## src/rtl/mem_arbiter.sv

```systemverilog
// Arbitrates the single SDRAM controller port between refresh, renderer, command engine and CPU.
// Owns refresh scheduling, fixed priority with a CPU starvation guard, strobe sequencing and read-data steering.
module mem_arbiter #(
    parameter int FREQ           = 54_000_000,
    parameter int REFRESH_CYCLES = (FREQ / 1_000_000) * 7,
    parameter int STARVE_LIMIT   = 4
) (
    input  logic        clk,
    input  logic        reset,
    input  logic        rend_req,
    input  logic [22:0] rend_addr,
    output logic        rend_ack,
    output logic [31:0] rend_data,
    input  logic        cmd_req,
    input  logic        cmd_wr,
    input  logic [1:0]  cmd_size,
    input  logic [22:0] cmd_addr,
    input  logic [7:0]  cmd_din8,
    input  logic [31:0] cmd_din32,
    output logic        cmd_ack,
    output logic [31:0] cmd_dout32,
    input  logic        cpu_req,
    input  logic        cpu_wr,
    input  logic [22:0] cpu_addr,
    input  logic [7:0]  cpu_din,
    output logic        cpu_ack,
    output logic [7:0]  cpu_dout,
    output logic        mem_read,
    output logic        mem_write,
    output logic        mem_refresh,
    output logic [22:0] mem_addr,
    output logic [1:0]  mem_word_size,
    output logic [7:0]  mem_din8,
    output logic [31:0] mem_din32,
    input  logic        mem_busy,
    input  logic        mem_enabled,
    input  logic [15:0] mem_dout16,
    input  logic [31:0] mem_dout32,
    output logic        size_error,
    output logic        refresh_overrun
);

    localparam logic [1:0] MEMORY_WIDTH_8  = 2'd0;
    localparam logic [1:0] MEMORY_WIDTH_16 = 2'd1;
    localparam logic [1:0] MEMORY_WIDTH_32 = 2'd2;

    localparam int RC_W = $clog2(REFRESH_CYCLES + 1);
    localparam int SC_W = $clog2(STARVE_LIMIT + 1);
    localparam logic [RC_W-1:0] RC_LAST = RC_W'(REFRESH_CYCLES - 1);
    localparam logic [SC_W-1:0] SC_MAX  = SC_W'(STARVE_LIMIT);

    typedef enum logic [1:0] {IDLE, ISSUE, WAIT_BUSY, WAIT_DONE} state_t;
    typedef enum logic [1:0] {OWN_REF, OWN_REND, OWN_CMD, OWN_CPU} owner_t;

    state_t state, state_next;
    owner_t op_owner, grant_owner;

    logic [RC_W-1:0] refresh_cnt;
    logic            refresh_pending;
    logic [SC_W-1:0] starve_cnt;

    logic        op_read, op_illegal;
    logic [1:0]  op_cmd_size;
    logic        grant_ok, grant, grant_rd, grant_wr, grant_ref, grant_illegal;
    logic        cpu_promoted, done;
    logic [1:0]  grant_size;
    logic [22:0] grant_addr;
    logic [7:0]  grant_din8, sel_byte;
    logic [31:0] grant_din32, cmd_rd_data;
    logic        rd_d, wr_d, ref_d, rend_ack_d, cmd_ack_d, cpu_ack_d;

    // Valid/ready: a client holds *_req high until its *_ack pulse (one cycle);
    // the controller accepts a strobe only while mem_busy is low.
    // An ack cycle blocks a new grant so the acked client can drop its request first.
    assign grant_ok     = (state == IDLE) && mem_enabled && !mem_busy &&
                          !rend_ack && !cmd_ack && !cpu_ack;
    assign cpu_promoted = cpu_req && (starve_cnt >= SC_MAX);
    assign done         = (state == WAIT_DONE) && !mem_busy;
    assign sel_byte     = mem_addr[0] ? mem_dout16[15:8] : mem_dout16[7:0];

    always_comb begin
        case (op_cmd_size)
            MEMORY_WIDTH_8:  cmd_rd_data = {24'b0, sel_byte};
            MEMORY_WIDTH_16: cmd_rd_data = {16'b0, mem_dout16};
            default:         cmd_rd_data = mem_dout32;
        endcase
    end

    always_comb begin
        grant         = 1'b0;
        grant_owner   = OWN_REF;
        grant_rd      = 1'b0;
        grant_wr      = 1'b0;
        grant_ref     = 1'b0;
        grant_illegal = 1'b0;
        grant_size    = MEMORY_WIDTH_8;
        grant_addr    = '0;
        grant_din8    = '0;
        grant_din32   = '0;
        if (grant_ok) begin
            if (refresh_pending) begin
                grant       = 1'b1;
                grant_owner = OWN_REF;
                grant_ref   = 1'b1;
            end else if (rend_req) begin
                grant       = 1'b1;
                grant_owner = OWN_REND;
                grant_rd    = 1'b1;
                grant_size  = MEMORY_WIDTH_32;
                grant_addr  = rend_addr;
            end else if (cmd_req && !cpu_promoted) begin
                grant       = 1'b1;
                grant_owner = OWN_CMD;
                grant_addr  = cmd_addr;
                grant_din8  = cmd_din8;
                grant_din32 = cmd_din32;
                // Byte reads go out as 16-bit reads and are narrowed on return.
                case (cmd_size)
                    MEMORY_WIDTH_8: begin
                        grant_size = cmd_wr ? MEMORY_WIDTH_8 : MEMORY_WIDTH_16;
                        grant_wr   = cmd_wr;
                        grant_rd   = !cmd_wr;
                    end
                    MEMORY_WIDTH_16: begin
                        grant_size    = MEMORY_WIDTH_16;
                        grant_illegal = cmd_wr;
                        grant_rd      = !cmd_wr;
                    end
                    default: begin
                        grant_size = MEMORY_WIDTH_32;
                        grant_wr   = cmd_wr;
                        grant_rd   = !cmd_wr;
                    end
                endcase
            end else if (cpu_req) begin
                grant       = 1'b1;
                grant_owner = OWN_CPU;
                grant_addr  = cpu_addr;
                grant_din8  = cpu_din;
                grant_size  = cpu_wr ? MEMORY_WIDTH_8 : MEMORY_WIDTH_16;
                grant_wr    = cpu_wr;
                grant_rd    = !cpu_wr;
            end
        end
    end

    always_ff @(posedge clk) begin
        if (reset) state <= IDLE;
        else       state <= state_next;
    end

    always_comb begin
        state_next = state;
        case (state)
            IDLE:      if (grant) state_next = ISSUE;
            ISSUE:     state_next = op_illegal ? IDLE : WAIT_BUSY;
            WAIT_BUSY: if (mem_busy) state_next = WAIT_DONE;
            WAIT_DONE: if (!mem_busy) state_next = IDLE;
            default:   state_next = IDLE;
        endcase
    end

    // Strobes and acks are computed one cycle ahead and registered, so the
    // strobe lands exactly in ISSUE and the ack in the cycle after WAIT_DONE.
    always_comb begin
        rd_d       = grant_rd;
        wr_d       = grant_wr;
        ref_d      = grant_ref;
        rend_ack_d = done && (op_owner == OWN_REND);
        cmd_ack_d  = (done && (op_owner == OWN_CMD)) || grant_illegal;
        cpu_ack_d  = done && (op_owner == OWN_CPU);
    end

    always_ff @(posedge clk) begin
        if (reset) begin
            mem_read      <= 1'b0;
            mem_write     <= 1'b0;
            mem_refresh   <= 1'b0;
            mem_addr      <= '0;
            mem_word_size <= MEMORY_WIDTH_8;
            mem_din8      <= '0;
            mem_din32     <= '0;
            op_owner      <= OWN_REF;
            op_read       <= 1'b0;
            op_illegal    <= 1'b0;
            op_cmd_size   <= '0;
            rend_ack      <= 1'b0;
            cmd_ack       <= 1'b0;
            cpu_ack       <= 1'b0;
            rend_data     <= '0;
            cmd_dout32    <= '0;
            cpu_dout      <= '0;
            size_error    <= 1'b0;
        end else begin
            mem_read    <= rd_d;
            mem_write   <= wr_d;
            mem_refresh <= ref_d;
            rend_ack    <= rend_ack_d;
            cmd_ack     <= cmd_ack_d;
            cpu_ack     <= cpu_ack_d;
            if (grant) begin
                mem_addr      <= grant_addr;
                mem_word_size <= grant_size;
                mem_din8      <= grant_din8;
                mem_din32     <= grant_din32;
                op_owner      <= grant_owner;
                op_read       <= grant_rd;
                op_illegal    <= grant_illegal;
                op_cmd_size   <= cmd_size;
            end
            if (grant_illegal) size_error <= 1'b1;
            if (rend_ack_d) rend_data <= mem_dout32;
            if (done && (op_owner == OWN_CMD) && op_read) cmd_dout32 <= cmd_rd_data;
            if (done && (op_owner == OWN_CPU) && op_read) cpu_dout <= sel_byte;
        end
    end

    always_ff @(posedge clk) begin
        if (reset) begin
            refresh_cnt     <= '0;
            refresh_pending <= 1'b0;
            refresh_overrun <= 1'b0;
        end else begin
            if (done && (op_owner == OWN_REF)) refresh_pending <= 1'b0;
            if (mem_enabled) begin
                if (refresh_cnt == RC_LAST) begin
                    refresh_cnt     <= '0;
                    refresh_pending <= 1'b1;
                    if (refresh_pending) refresh_overrun <= 1'b1;
                end else begin
                    refresh_cnt <= refresh_cnt + 1'b1;
                end
            end
        end
    end

    always_ff @(posedge clk) begin
        if (reset || !cpu_req) begin
            starve_cnt <= '0;
        end else if (grant && (grant_owner == OWN_CPU)) begin
            starve_cnt <= '0;
        end else if (grant && (grant_owner == OWN_CMD) && (starve_cnt < SC_MAX)) begin
            starve_cnt <= starve_cnt + 1'b1;
        end
    end

endmodule
```

## config.mk

```make
export PLATFORM = asap7
export DESIGN_NAME = mem_arbiter
export DESIGN_NICKNAME = d
export VERILOG_FILES = /design/src/rtl/mem_arbiter.sv
export SDC_FILE = /design/constraint.sdc
export NUM_CORES = 1
export LEC_CHECK = 0
export BUFFER_PORTS_ARGS = -buffer_cell BUFx4_ASAP7_75t_R
export CELL_PAD_IN_SITES_DETAIL_PLACEMENT = 1
export CELL_PAD_IN_SITES_GLOBAL_PLACEMENT = 2
export CORE_ASPECT_RATIO = 1.5
export CORE_MARGIN = 1
export CORE_UTILIZATION = 30
export CORNER = TC
export CTS_CLUSTER_DIAMETER = 20
export DETAILED_ROUTE_END_ITERATION = 10
export MAX_ROUTING_LAYER = M5
export PLACE_DENSITY_LB_ADDON = 0.1
export SYNTH_ARGS = -nofsm -noshare
export SYNTH_HDL_FRONTEND = slang
export SYNTH_SLANG_ARGS = --single-unit
```

## constraint.sdc

```tcl
# times in ps, capacitances in fF
create_clock -name clk -period 300 [get_ports clk]
set_input_delay 30 -clock clk [delete_from_list [all_inputs] [get_ports clk]]
set_output_delay 30 -clock clk [all_outputs]
set_load 0.5 [all_outputs]
```

Yosys cells after proc, flatten, opt, wreduce, memory -nomap -nowiden
Cells that the tools add are included.
Widths: inputs -> output; s select.
{ "classes": {"mux": 57, "n_addsub": 2, "eq_ne": 14, "multipliers": 0, "bitwise": 1, "n_reduce_logical": 36, "n_div": 0, "shift": 0, "order_cmp": 2} }
{ "op_table": {"columns": ["op", "n"], "rows": [
  ["$mux 32", 4],
  ["$mux 23", 5],
  ["$pmux 32 s2", 1],
  ["$mux 8", 6],
  ["$mux 2", 13],
  ["$mux 1", 25],
  ["$logic_and 1x1->1", 17],
  ["$eq 2x2->1 const B", 6],
  ["$add 9x1->9 const B", 1],
  ["$eq 9x9->1 const B", 1],
  ["$mux 9", 1],
  ["$eq 2x1->1 const B", 4],
  ["$logic_not 1->1", 8],
  ["$logic_not 2->1", 4],
  ["$pmux 2 s4", 1],
  ["$ne 2x2->1 const B", 3],
  ["$reduce_and 3->1", 2],
  ["$pmux 2 s2", 1],
  ["$reduce_or 2->1", 2],
  ["$reduce_or 4->1", 1],
  ["$add 3x1->3 const B", 1],
  ["$ge 3x3->1 const B", 1],
  ["$lt 3x3->1 const B", 1],
  ["$logic_or 1x1->1", 2],
  ["$not 1->1", 1]
]} }
{ "word_totals": {"ramBits": 0, "reg_bits": 166, "output_inout_bits": 145, "inputBits": 176, "n_memories": 0, "rom_bits": 0, "latch_bits": 0} }

Longest topological paths before layout
Gate-level depths: netlist of run 1.
{ "logic_depth": {"ltp_word": 11, "mapped_depth": 8, "depth_no_buf": 5} }

Worst setup path after synthesis of run 1
OpenSTA, ideal clock, no wires.
{ "synth_path": {"path_type": "flip-flop to flip-flop", "from": "reg state[0]", "to": "reg mem_din8[0]", "period_less_slack_ps": 287.7, "path_buffers": 2, "path_stages_with_launch": 8, "required_ps": 279.7, "slack_ps": 12.3, "arrival_ps": 267.5, "path_cell_list": "DFFHQNx1 -> AND3x1 -> AND5x2 -> AND2x4 -> AND3x2 -> BUFx6f -> BUFx6f -> AO221x2"} }
{ "synth_between": {"elab_chain_cells": 7} }
{ "synth_rtl": {"columns": ["element", "line_no", "source"], "rows": [
  ["from (decl)", "55", "state_t state, state_next;"],
  ["from (signal assigned)", "149", "else state <= state_next;"],
  ["$logic_not 2->1 (*)", "75", "assign grant_ok = (state == IDLE) && mem_enabled && !mem_busy &&"],
  ["$logic_and 1x1->1 (*) (3 in a row)", "75", null],
  ["$logic_and 1x1->1 (*) (2 in a row)", "76", "!rend_ack && !cmd_ack && !cpu_ack;"],
  ["$mux 8 / $mux 1 (equally long branches)", "100", "if (grant_ok) begin"],
  ["to (signal assigned)", "204", "mem_din8 <= grant_din8;"],
  ["to (decl)", "33", "output logic [7:0] mem_din8,"]
]} }
Every way passes the cells marked *; elsewhere a longest branch is shown, timed or not.
A chain may end at the register's enable or synchronous reset.

Final worst setup path of run 1
{ "layout_path": {"from": "reg cpu_ack", "to": "reg mem_din8[3]"} }
{ "layout_between": {"elab_chain_cells": 3} }
{ "layout_rtl": {"columns": ["element", "line_no", "source"], "rows": [
  ["from (decl)", "26", "output logic cpu_ack,"],
  ["from (signal assigned)", "200", "cpu_ack <= cpu_ack_d;"],
  ["$logic_not 1->1 (*)", "76", null],
  ["$logic_and 1x1->1 (*)", "76", null],
  ["$mux 8 / $mux 1 (equally long branches)", "100", null]
]} }
Marks and branches as above.

==> results.cfg, run 1 <==
[layout]
finish.instance_area_um2 = 163
instances_no_fill = 1497
area_growth_pct = 50.5
drive_gt1_share_pct = 54.3
layout.nets = 1490
antennaDiodeCount = 0

[logic_synthesis]
yosysWarnings = 1
synth_area_leader_cell = DFFHQNx1
async_flop_share_pct = 0
ys_seq_area_share_pct = 44.7
synth_top_area_share_pct = 44.7
synthCells = 869
synth_area_per_cell_um2 = 0.125
syn_nets = 1045
synth_seq_cells = 166
mappedNetlistArea_um2 = 108
synth.distinct_cells = 34
ys.flop_type = DFFHQNx1
synth.area.top_cells = DFFHQNx1 (45%), OA211x2 (6.8%), INVx1 (6.7%)

[sta]
setup_violations = 0
hold_violations = 0
hold_slack_ps = 5.47
rsz0062_at_grt = false
worst_slew_pin_slew_ps = 235
finalClockSkew_ps = 6.43
min_period_ps = 281
final.setup.tns_ps = 0
relSlewSlack_pct = 26.4
drv_slew = 0
max_freq_ghz = 3.55
period_share_pct = 93.8

[worst_setup_path]
endpoint_kind = flop
rrSetupSlack_ps = 19
ff2ff_path_depth = 7
r2r-end = mem_din8[3]$_SDFFE_PP0P_
cp.arrival_ps = 347
r2r-start = cpu_ack$_SDFF_PP0_
cp-endpoint = mem_din8[3]$_SDFFE_PP0P_
cp-start-kind = flop
startpoint = cpu_ack$_SDFF_PP0_
crit_type = reg -> reg
critPathRequiredTime_ps = 366
worst-path-max-fanout = 10

[pwr]
switchingPower_uw = 407
intPower_uw = 1290
power.share.sequential_pct = 40.2
clkPwrFrac_pct = 46.8
vdd_drop_max_mv = 4.43
switching_share_pct = 23.9
p_comb_share_pct = 13.0
leakage_uw = 0.175
p_per_area_nw_per_um2 = 10400
power.total_uw = 1700

[cts]
cts_buffer_depth = 2
htreeDepth = 4
clk_pin_slew_ps = 14
insertion_delay_ps = 80
cts-root-buf = BUFx8
postCtsSetupRepairBufs = 0
cts-buffers-inserted = 17
cts_tree = built
clock_sinks = 166

[place]
dpl.hpwl_um = 2570
placed_cells = 1322
io_buffers = 320
placed_cell_area_um2 = 144
place_congestion = 0.598

[flow_run]
cap_violations = 0

[floorplan]
io_pins = 321
die-height_um = 25.3
die_area_um2 = 442
coreArea_um2 = 354
die_w_um = 17.5
rows = 85
initial_core_util_pct = 30.5

[global_route]
overflow = 0
grt_max_degree = 86
track_usage_pct = 12.1
grt_pass1_vias = 9484
grt_pass1_wl_um = 5170

[route]
ant_nets = 0
drc = 0
wl_per_cell_um = 2.26
viasPerCell = 6.21
vias = 9299
drt-total-wl_um = 3390
first_iter_violations = 197
dr.pass1.iters = 4

[run_status]
outcome = complete, no violations

[hold_path]
min_path_type = in -> reg
==> flip-flops by register name (all words and copies together) (netlist names), 3 cells and up <==
name	flops
refresh_cnt	9
cpu_dout	8
mem_din8	8
rend_data	32
mem_din32	32
cmd_dout32	32
starve_cnt	3
mem_addr	23
==> worst max-delay path: stages (launching register included) <==
cell      delay [ps]
DFFHQNx1          54
AND3x1            28
AND5x2            45
AND2x4            24
AND3x2            33
BUFx3             28
AO221x2           35
BUFx2             18
==> Yosys cell counts, types with 7 or more instances <==
cell type	n
INVx1	167
DFFHQNx1	166
OA211x2	63
AND2x2	62
AND3x1	57
BUFx2	55
AO32x1	53
NAND2x1	41
OR3x1	38
OR2x2	33
OA21x2	27
AO21x1	25
NOR2x1	24
AO22x1	9
AO221x1	8
AO221x2	7
==> final cells by class <==
| class | instances | area, µm² |
|---|---|---|
| clock inverter | 11 | 2.01 |
| fill | 2307 | 191 |
| sequential | 166 | 48.4 |
| tap | 170 | 4.96 |
| clock buffer | 21 | 6.42 |
| multi-input combinational | 475 | 47.9 |
| timing repair buffer | 487 | 45.9 |
| inverter | 167 | 7.32 |
==> cell families after synthesis <==
| family | share of synthesized area [%] |
|---|---|
| AOI/OAI and AO/OA | 21.6 |
| buffers and inverters | 11.1 |
| DFF | 44.7 |
| and+or+nand+nor | 22.3 |
| xor gates and xnor gates | 0.296 |
==> routing by layer <==
| layer | routed length [µm] | track usage (%) |
|---|---|---|
| M2 | 1260 | 18.7 |
| M3 | 1630 | 18.7 |
| M4 | 365 | 5.08 |
| M5 | 132 | 2.98 |
| M6 | 0 | - |
| M7 | 0 | - |
==> repair_timing <==
action / 4_1_cts / 5_1_grt
gates resized for setup: 0 / 1
endpoints found under the hold margin: 117 / 0
hold buffers: 143 / 0
endpoints found under the setup margin: 0 / 7
==> power by group through the flow <==
stage	Sequential, µW	Clock, µW	Combinational [µW]
finish	682	796	221
global route	681	828	233
CTS	682	808	223
detailed placement	702	0	191
global placement	702	0	191
floorplan	701	0	95.7
==> stage by stage <==
stage | utilization [%] | setup WS [ps]
floorplan | - | 12.3
global placement | 40.6 | 25.3
detailed placement | 40.6 | 23.9
CTS | 46.0 | 7.41
global route | 46.0 | 9.54
finish | 46.0 | 18.7
==> worst min path at each step <==
stage / slack (ps) / cells past startpoint / end / start
after floorplan: 37 / 1 / mem_din32[0]$_SDFFE_PP0P_ / cmd_din32[0]
after global placement: 61 / 2 / mem_din32[19]$_SDFFE_PP0P_ / cmd_din32[19]
after detailed placement: 62 / 2 / mem_din32[1]$_SDFFE_PP0P_ / cmd_din32[1]
after CTS: 0.3 / 3 / mem_din8[5]$_SDFFE_PP0P_ / cmd_din8[5]
after global routing: 1 / 3 / mem_din8[5]$_SDFFE_PP0P_ / cmd_din8[5]
final: 5 / 3 / mem_din8[5]$_SDFFE_PP0P_ / cmd_din8[5]
==> placed cells by master, fill, tap and decap left out, drive strengths merged, types with 4 or more instances in the layout <==
cell,n
NAND2,41
AO21,25
AO22,9
OR3,38
NOR2,24
OA211,63
AO221,15
CKINVDC,4
OA21,27
BUF,508
AO32,56
OR2,33
INV,174
AND2,63
OR4,5
AND3,58
DFFHQN,166
(Power assumes the default switching activity.)
==> run 2, diff against run 1 <==
--- a/config.mk
+++ b/config.mk
@@ -16,6 +16,7 @@
 export DETAILED_ROUTE_END_ITERATION = 10
 export MAX_ROUTING_LAYER = M5
 export PLACE_DENSITY_LB_ADDON = 0.1
+export SETUP_SLACK_MARGIN = 20.0
 export SYNTH_ARGS = -nofsm -noshare
 export SYNTH_HDL_FRONTEND = slang
 export SYNTH_SLANG_ARGS = --single-unit
==> run 2 against run 1 <==
First-iteration DRC count shrank 0.51%; largest cell class unchanged; via count increased by 1.3%; non-clock buffer count grew 3; total power increased by 1.3%; sequential share of layout area shrank 0.11 points; highest routed layer unchanged; largest power group unchanged; utilization grew 0.17 points; combinational power barely moved.
==> results.cfg, run 2 (same netlist as run 1, synthesis figures left out) <==
[route]
vias = 9416
ant_nets = 0
first_iter_violations = 196
dr.pass1.iters = 3
drc = 0
viasPerCell = 6.28
drt-total-wl_um = 3450
wl_per_cell_um = 2.30

[hold_path]
min_path_type = in -> reg
whs_path_depth = 3

[floorplan]
coreArea_um2 = 354
die_w_um = 17.5
initial_core_util_pct = 30.5
die_area_um2 = 442
io_pins = 321
rows = 85
die-height_um = 25.3

[cts]
clk_pin_slew_ps = 14
cts-root-buf = BUFx8
cts-buffers-inserted = 17
cts_tree = built
cts_buffer_depth = 2
htreeDepth = 4
insertion_delay_ps = 80
clock_sinks = 166

[sta]
final.setup.tns_ps = 0
finalClockSkew_ps = 6.29
relSlewSlack_pct = 42.9
drv_slew = 0
min_period_ps = 278
setup_violations = 0
period_share_pct = 92.8
rsz0062_at_grt = true
hold_violations = 0
max_freq_ghz = 3.59
worst_slew_pin_slew_ps = 183

[worst_setup_path]
worstPathCellList = AND3x1 -> AND5x2 -> AND2x4 -> AND3x2 -> BUFx12f -> AO32x1
crit_type = reg -> reg
slowest_delay_ps = 55
worst-path-max-fanout = 29
cp.depth = 6
cp_num_buf_inv = 1
crit_family = simple AND/OR/NAND/NOR gates
endpoint_kind = flop
critPathRequiredTime_ps = 363
ff2ff_path_depth = 6
cp-start-kind = flop
critPathSlowestCell = DFFHQNx1
cp.arrival_ps = 342

[layout]
final_cell_mix = BUFx4 (321), INVx1 (166), DFFHQNx1 (166), BUFx2 (134), OA211x2 (63)
top_regs = cmd_dout32: 32 flops, mem_din32: 32 flops, rend_data: 32 flops
final_util_pct = 46.1
final_common_cell = BUFx4
antennaDiodeCount = 0
area_growth_pct = 51.1
layout.nets = 1493
drive_gt1_share_pct = 54.4

[pwr]
p_per_area_nw_per_um2 = 10500
p_comb_share_pct = 12.9
switching_share_pct = 23.6
intPower_uw = 1310
power.share.sequential_pct = 39.6
leakage_uw = 0.177
clkPwrFrac_pct = 47.4
vdd_drop_max_mv = 4.67
switchingPower_uw = 406

[global_route]
grt_util_m2_pct = 18.0
track_usage_pct = 12.1
grt_busiest_layer = M3
gr-usage-m3_pct = 19.2
grt_pass1_wl_um = 5150
overflow = 0
grt_pass1_vias = 9555
m4_usage_pct = 5.13
grt_max_degree = 89

[run_status]
outcome = complete, no violations

[flow_run]
cap_violations = 0

[place]
dpl.hpwl_um = 2620
place_congestion = 0.591
io_buffers = 320
[run 2: cell count changes in the layout (fill, tap and decap cells not counted), sizes merged]
cell | previous run | this run
CKINVDC | 4 | 3
BUF | 508 | 512
[run 2: final cells by class]
cell class / count / area [µm²]
Timing Repair Buffer: 490 / 46.5
Inverter: 167 / 7.32
Multi-Input combinational cell: 475 / 47.9
Fill cell: 2344 / 191
Clock buffer: 22 / 6.71
Sequential cell: 166 / 48.4
Clock inverter: 10 / 1.76
Tap cell: 170 / 4.96
[run 2: power groups by stage]
stage	clock network [µW]	logic, µW	registers, µW
floorplan	0	95.6	701
global placement	0	192	701
detailed placement	0	193	701
CTS	829	222	682
global route	850	234	680
finish	816	223	681
[run 2: metal layers]
| layer | routed length (µm) | vias to the layer above |
|---|---|---|
| M7 | 0 | - |
| M1 | - | 3832 |
| M3 | 1690 | 514 |
| M4 | 376 | 151 |
| M5 | 147 | 0 |
| M2 | 1240 | 4919 |
| M6 | 0 | 0 |
[run 2: worst paths after layout]
check        slack, ps                   endpoint                       start
max reg2reg         22  mem_din32[2]$_SDFFE_PP0P_       state[0]$_SDFFE_PP0P_
max                 22  mem_din32[2]$_SDFFE_PP0P_       state[0]$_SDFFE_PP0P_
min                  4  mem_addr[22]$_SDFFE_PP0P_               rend_addr[22]
min reg2reg         62     mem_refresh$_SDFF_PP0_  refresh_pending$_SDFF_PP0_
[run 2: worst min-delay path: stages]
cell    delay (ps)
BUFx4           22
OR2x2           22
AO32x1          23
[run 2: timing repair]
item | 4_1_cts | 5_1_grt
hold endpoints to repair | 102 | 8
resized for setup | 0 | 4
hold buffers | 126 | 8
endpoints found under the setup margin | 0 | 45
setup buffers | 0 | 4
[run 2: metrics by stage]
stage | std cells | power, µW | hold WS [ps] | worst slack [ps] | instance area (µm²)
floorplan | 869 | 797 | 37.0 | 21.3 | 108
global placement | 1329 | 893 | 61.5 | 24.0 | 145
detailed placement | 1329 | 894 | 61.8 | 21.8 | 145
CTS | 1487 | 1730 | 0.0413 | 23.0 | 162
global route | 1500 | 1760 | 0.348 | 15.8 | 164
finish | 1500 | 1720 | 4.36 | 21.6 | 164
==> run 3, diff against run 2 <==
==> constraint.sdc (replaced) <==
# times in ps, capacitances in fF
create_clock -name clk -period 300 [get_ports clk]
set_input_delay 15 -clock clk [delete_from_list [all_inputs] [get_ports clk]]
set_output_delay 15 -clock clk [all_outputs]
set_load 0.5 [all_outputs]
==> run 3 against run 2 <==
Register-to-register slack better by 7 ps; non-clock buffer count increased by 98; utilization up 1.9 points; global-route usage grew 0.60 points; first-iteration DRC count decreased by 27%; die area unchanged; fmax rose by 2.7%; sequential power about the same; final cell count increased by 6.5%; critical path depth unchanged; total power increased by 3.1%; wire length up 3.9%; critical endpoint is now cmd_dout32[13]$_SDFFE_PP0P_; largest cell class is now non-clock buffers; largest power group unchanged.
==> results.cfg, run 3 (same netlist as run 1, synthesis figures left out) <==
[sta]
hold_violations = 0
final.setup.tns_ps = 0
relSlewSlack_pct = 54.9
finalClockSkew_ps = 6.23
period_share_pct = 90.4
drv_slew = 0
min_period_ps = 271
setup_ws_ps = 28.8
setup_violations = 0
rsz0062_at_grt = true
worst_slew_pin_slew_ps = 144
max_freq_ghz = 3.69

[layout]
final_cell_mix = BUFx4 (320), BUFx2 (239), INVx1 (166), DFFHQNx1 (166), OA211x2 (63)
fillers = 2450
drive_gt1_share_pct = 57.5
layout.nets = 1591
final_common_cell = BUFx4
top_regs = cmd_dout32: 32 flops, mem_din32: 32 flops, rend_data: 32 flops
antennaDiodeCount = 0
area_growth_pct = 57.4

[cts]
cts_buffer_depth = 2
clk_pin_slew_ps = 13
htreeDepth = 4
cts_tree = built
clock_sinks = 166
cts-buffers-inserted = 17
cts-root-buf = BUFx8
insertion_delay_ps = 80

[worst_setup_path]
endpoint_kind = flop
worstPathCellList = BUFx3 -> OR4x1 -> OR3x1 -> BUFx10 -> AO221x1 -> OA211x2
worst-path-max-fanout = 33
critPathSlowestCell = DFFHQNx1
crit_type = reg -> reg
critPathRequiredTime_ps = 369
cp.arrival_ps = 341
cp-start-kind = flop
slowest_delay_ps = 52

[global_route]
grt_max_degree = 82
grt_pass1_vias = 10207
track_usage_pct = 12.7
overflow = 0
grt_pass1_wl_um = 5450

[route]
dr.pass1.iters = 4
wl_m2_um = 1290
drc = 0
ant_nets = 0
wl_m3_um = 1780
drt-total-wl_um = 3580
wl_m4_um = 364
first_iter_violations = 144
viasPerCell = 6.21
wl_per_cell_um = 2.24
vias = 9920

[run_status]
outcome = complete, no violations

[floorplan]
coreArea_um2 = 354
io_pins = 321
die-height_um = 25.3
rows = 85
die_area_um2 = 442
die_w_um = 17.5
initial_core_util_pct = 30.5

[hold_path]
min_path_type = in -> reg

[place]
place_congestion = 0.586
dpl.hpwl_um = 2610
dp_slack_ps = 29.8
io_buffers = 320

[pwr]
power.total_uw = 1770
leakage_uw = 0.185
p_per_area_nw_per_um2 = 10400
vdd_drop_max_mv = 5.59

[flow_run]
cap_violations = 0
==> run 3: changes by cell type in the layout (fill, tap and decap cells not counted), moves of 2 or more <==
cell / change
BUFx2: +105
INVx6: -2
BUFx6f: -6
BUFx24: +2
==> run 3: timing repair <==
action / CTS / global route
setup buffers: 0 / 0
setup endpoints to repair: 0 / 34
endpoints found under the hold margin: 143 / 0
hold buffers: 238 / 0
gates resized for setup: 0 / 8
==> run 3: layout make-up <==
| cell class | instances | area [µm²] | area share (%) |
|---|---|---|---|
| Clock buffer | 23 | 7.33 | 4.30 |
| Clock inverter | 8 | 1.24 | 0.727 |
| Inverter | 167 | 7.32 | 4.29 |
| Multi-Input combinational cell | 475 | 48.0 | 28.1 |
| Sequential cell | 166 | 48.4 | 28.4 |
| Tap cell | 170 | 4.96 | 2.91 |
| Timing Repair Buffer | 588 | 53.2 | 31.2 |
==> run 3: final timing paths <==
kind | start | endpoint | slack (ps) | cells past startpoint
worst max-delay path | state[0]$_SDFFE_PP0P_ | cmd_dout32[13]$_SDFFE_PP0P_ | 29 | 6
worst min-delay path | mem_dout32[0] | cmd_dout32[0]$_SDFFE_PP0P_ | 3 | 4
worst max register to register | state[0]$_SDFFE_PP0P_ | cmd_dout32[13]$_SDFFE_PP0P_ | 29 | 6
worst min register to register | mem_addr[16]$_SDFFE_PP0P_ | mem_addr[16]$_SDFFE_PP0P_ | 63 | 2
==> run 3: per-stage QoR <==
stage / instances / utilization, % / hold slack, ps / area (µm²)
after floorplan: 869 / - / 22.0 / 108
after global placement: 1326 / 40.6 / 46.6 / 144
after detailed placement: 1326 / 40.6 / 46.8 / 144
after CTS: 1595 / 47.9 / 0.0114 / 170
after global routing: 1597 / 48.1 / 1.61 / 170
final: 1597 / 48.1 / 3.05 / 170
==> run 3: critical path: cells and delay by family, from the launching register on <==
family / cells / cell delay, ps
AOI/OAI and AO/OA: 2 / 69
DFF: 1 / 52
buffers and inverters: 2 / 57
and+or+nand+nor: 2 / 80
==> run 3: power breakdown <==
part / internal, µW / switching (µW)
registers: 677 / 5.56
clock network: 543 / 307
logic: 150 / 90.4
total: 1370 / 403
==> run 3: layer usage <==
layer / GRT usage, % / vias to the layer above / part of all wire [%]
M2: 18.9 / 5219 / 36
M3: 20.7 / 525 / 50
M7: - / - / 0
M6: - / 0 / 0
M5: 3.03 / 0 / 4.1
M4: 4.94 / 149 / 10
M1: - / 4027 / -
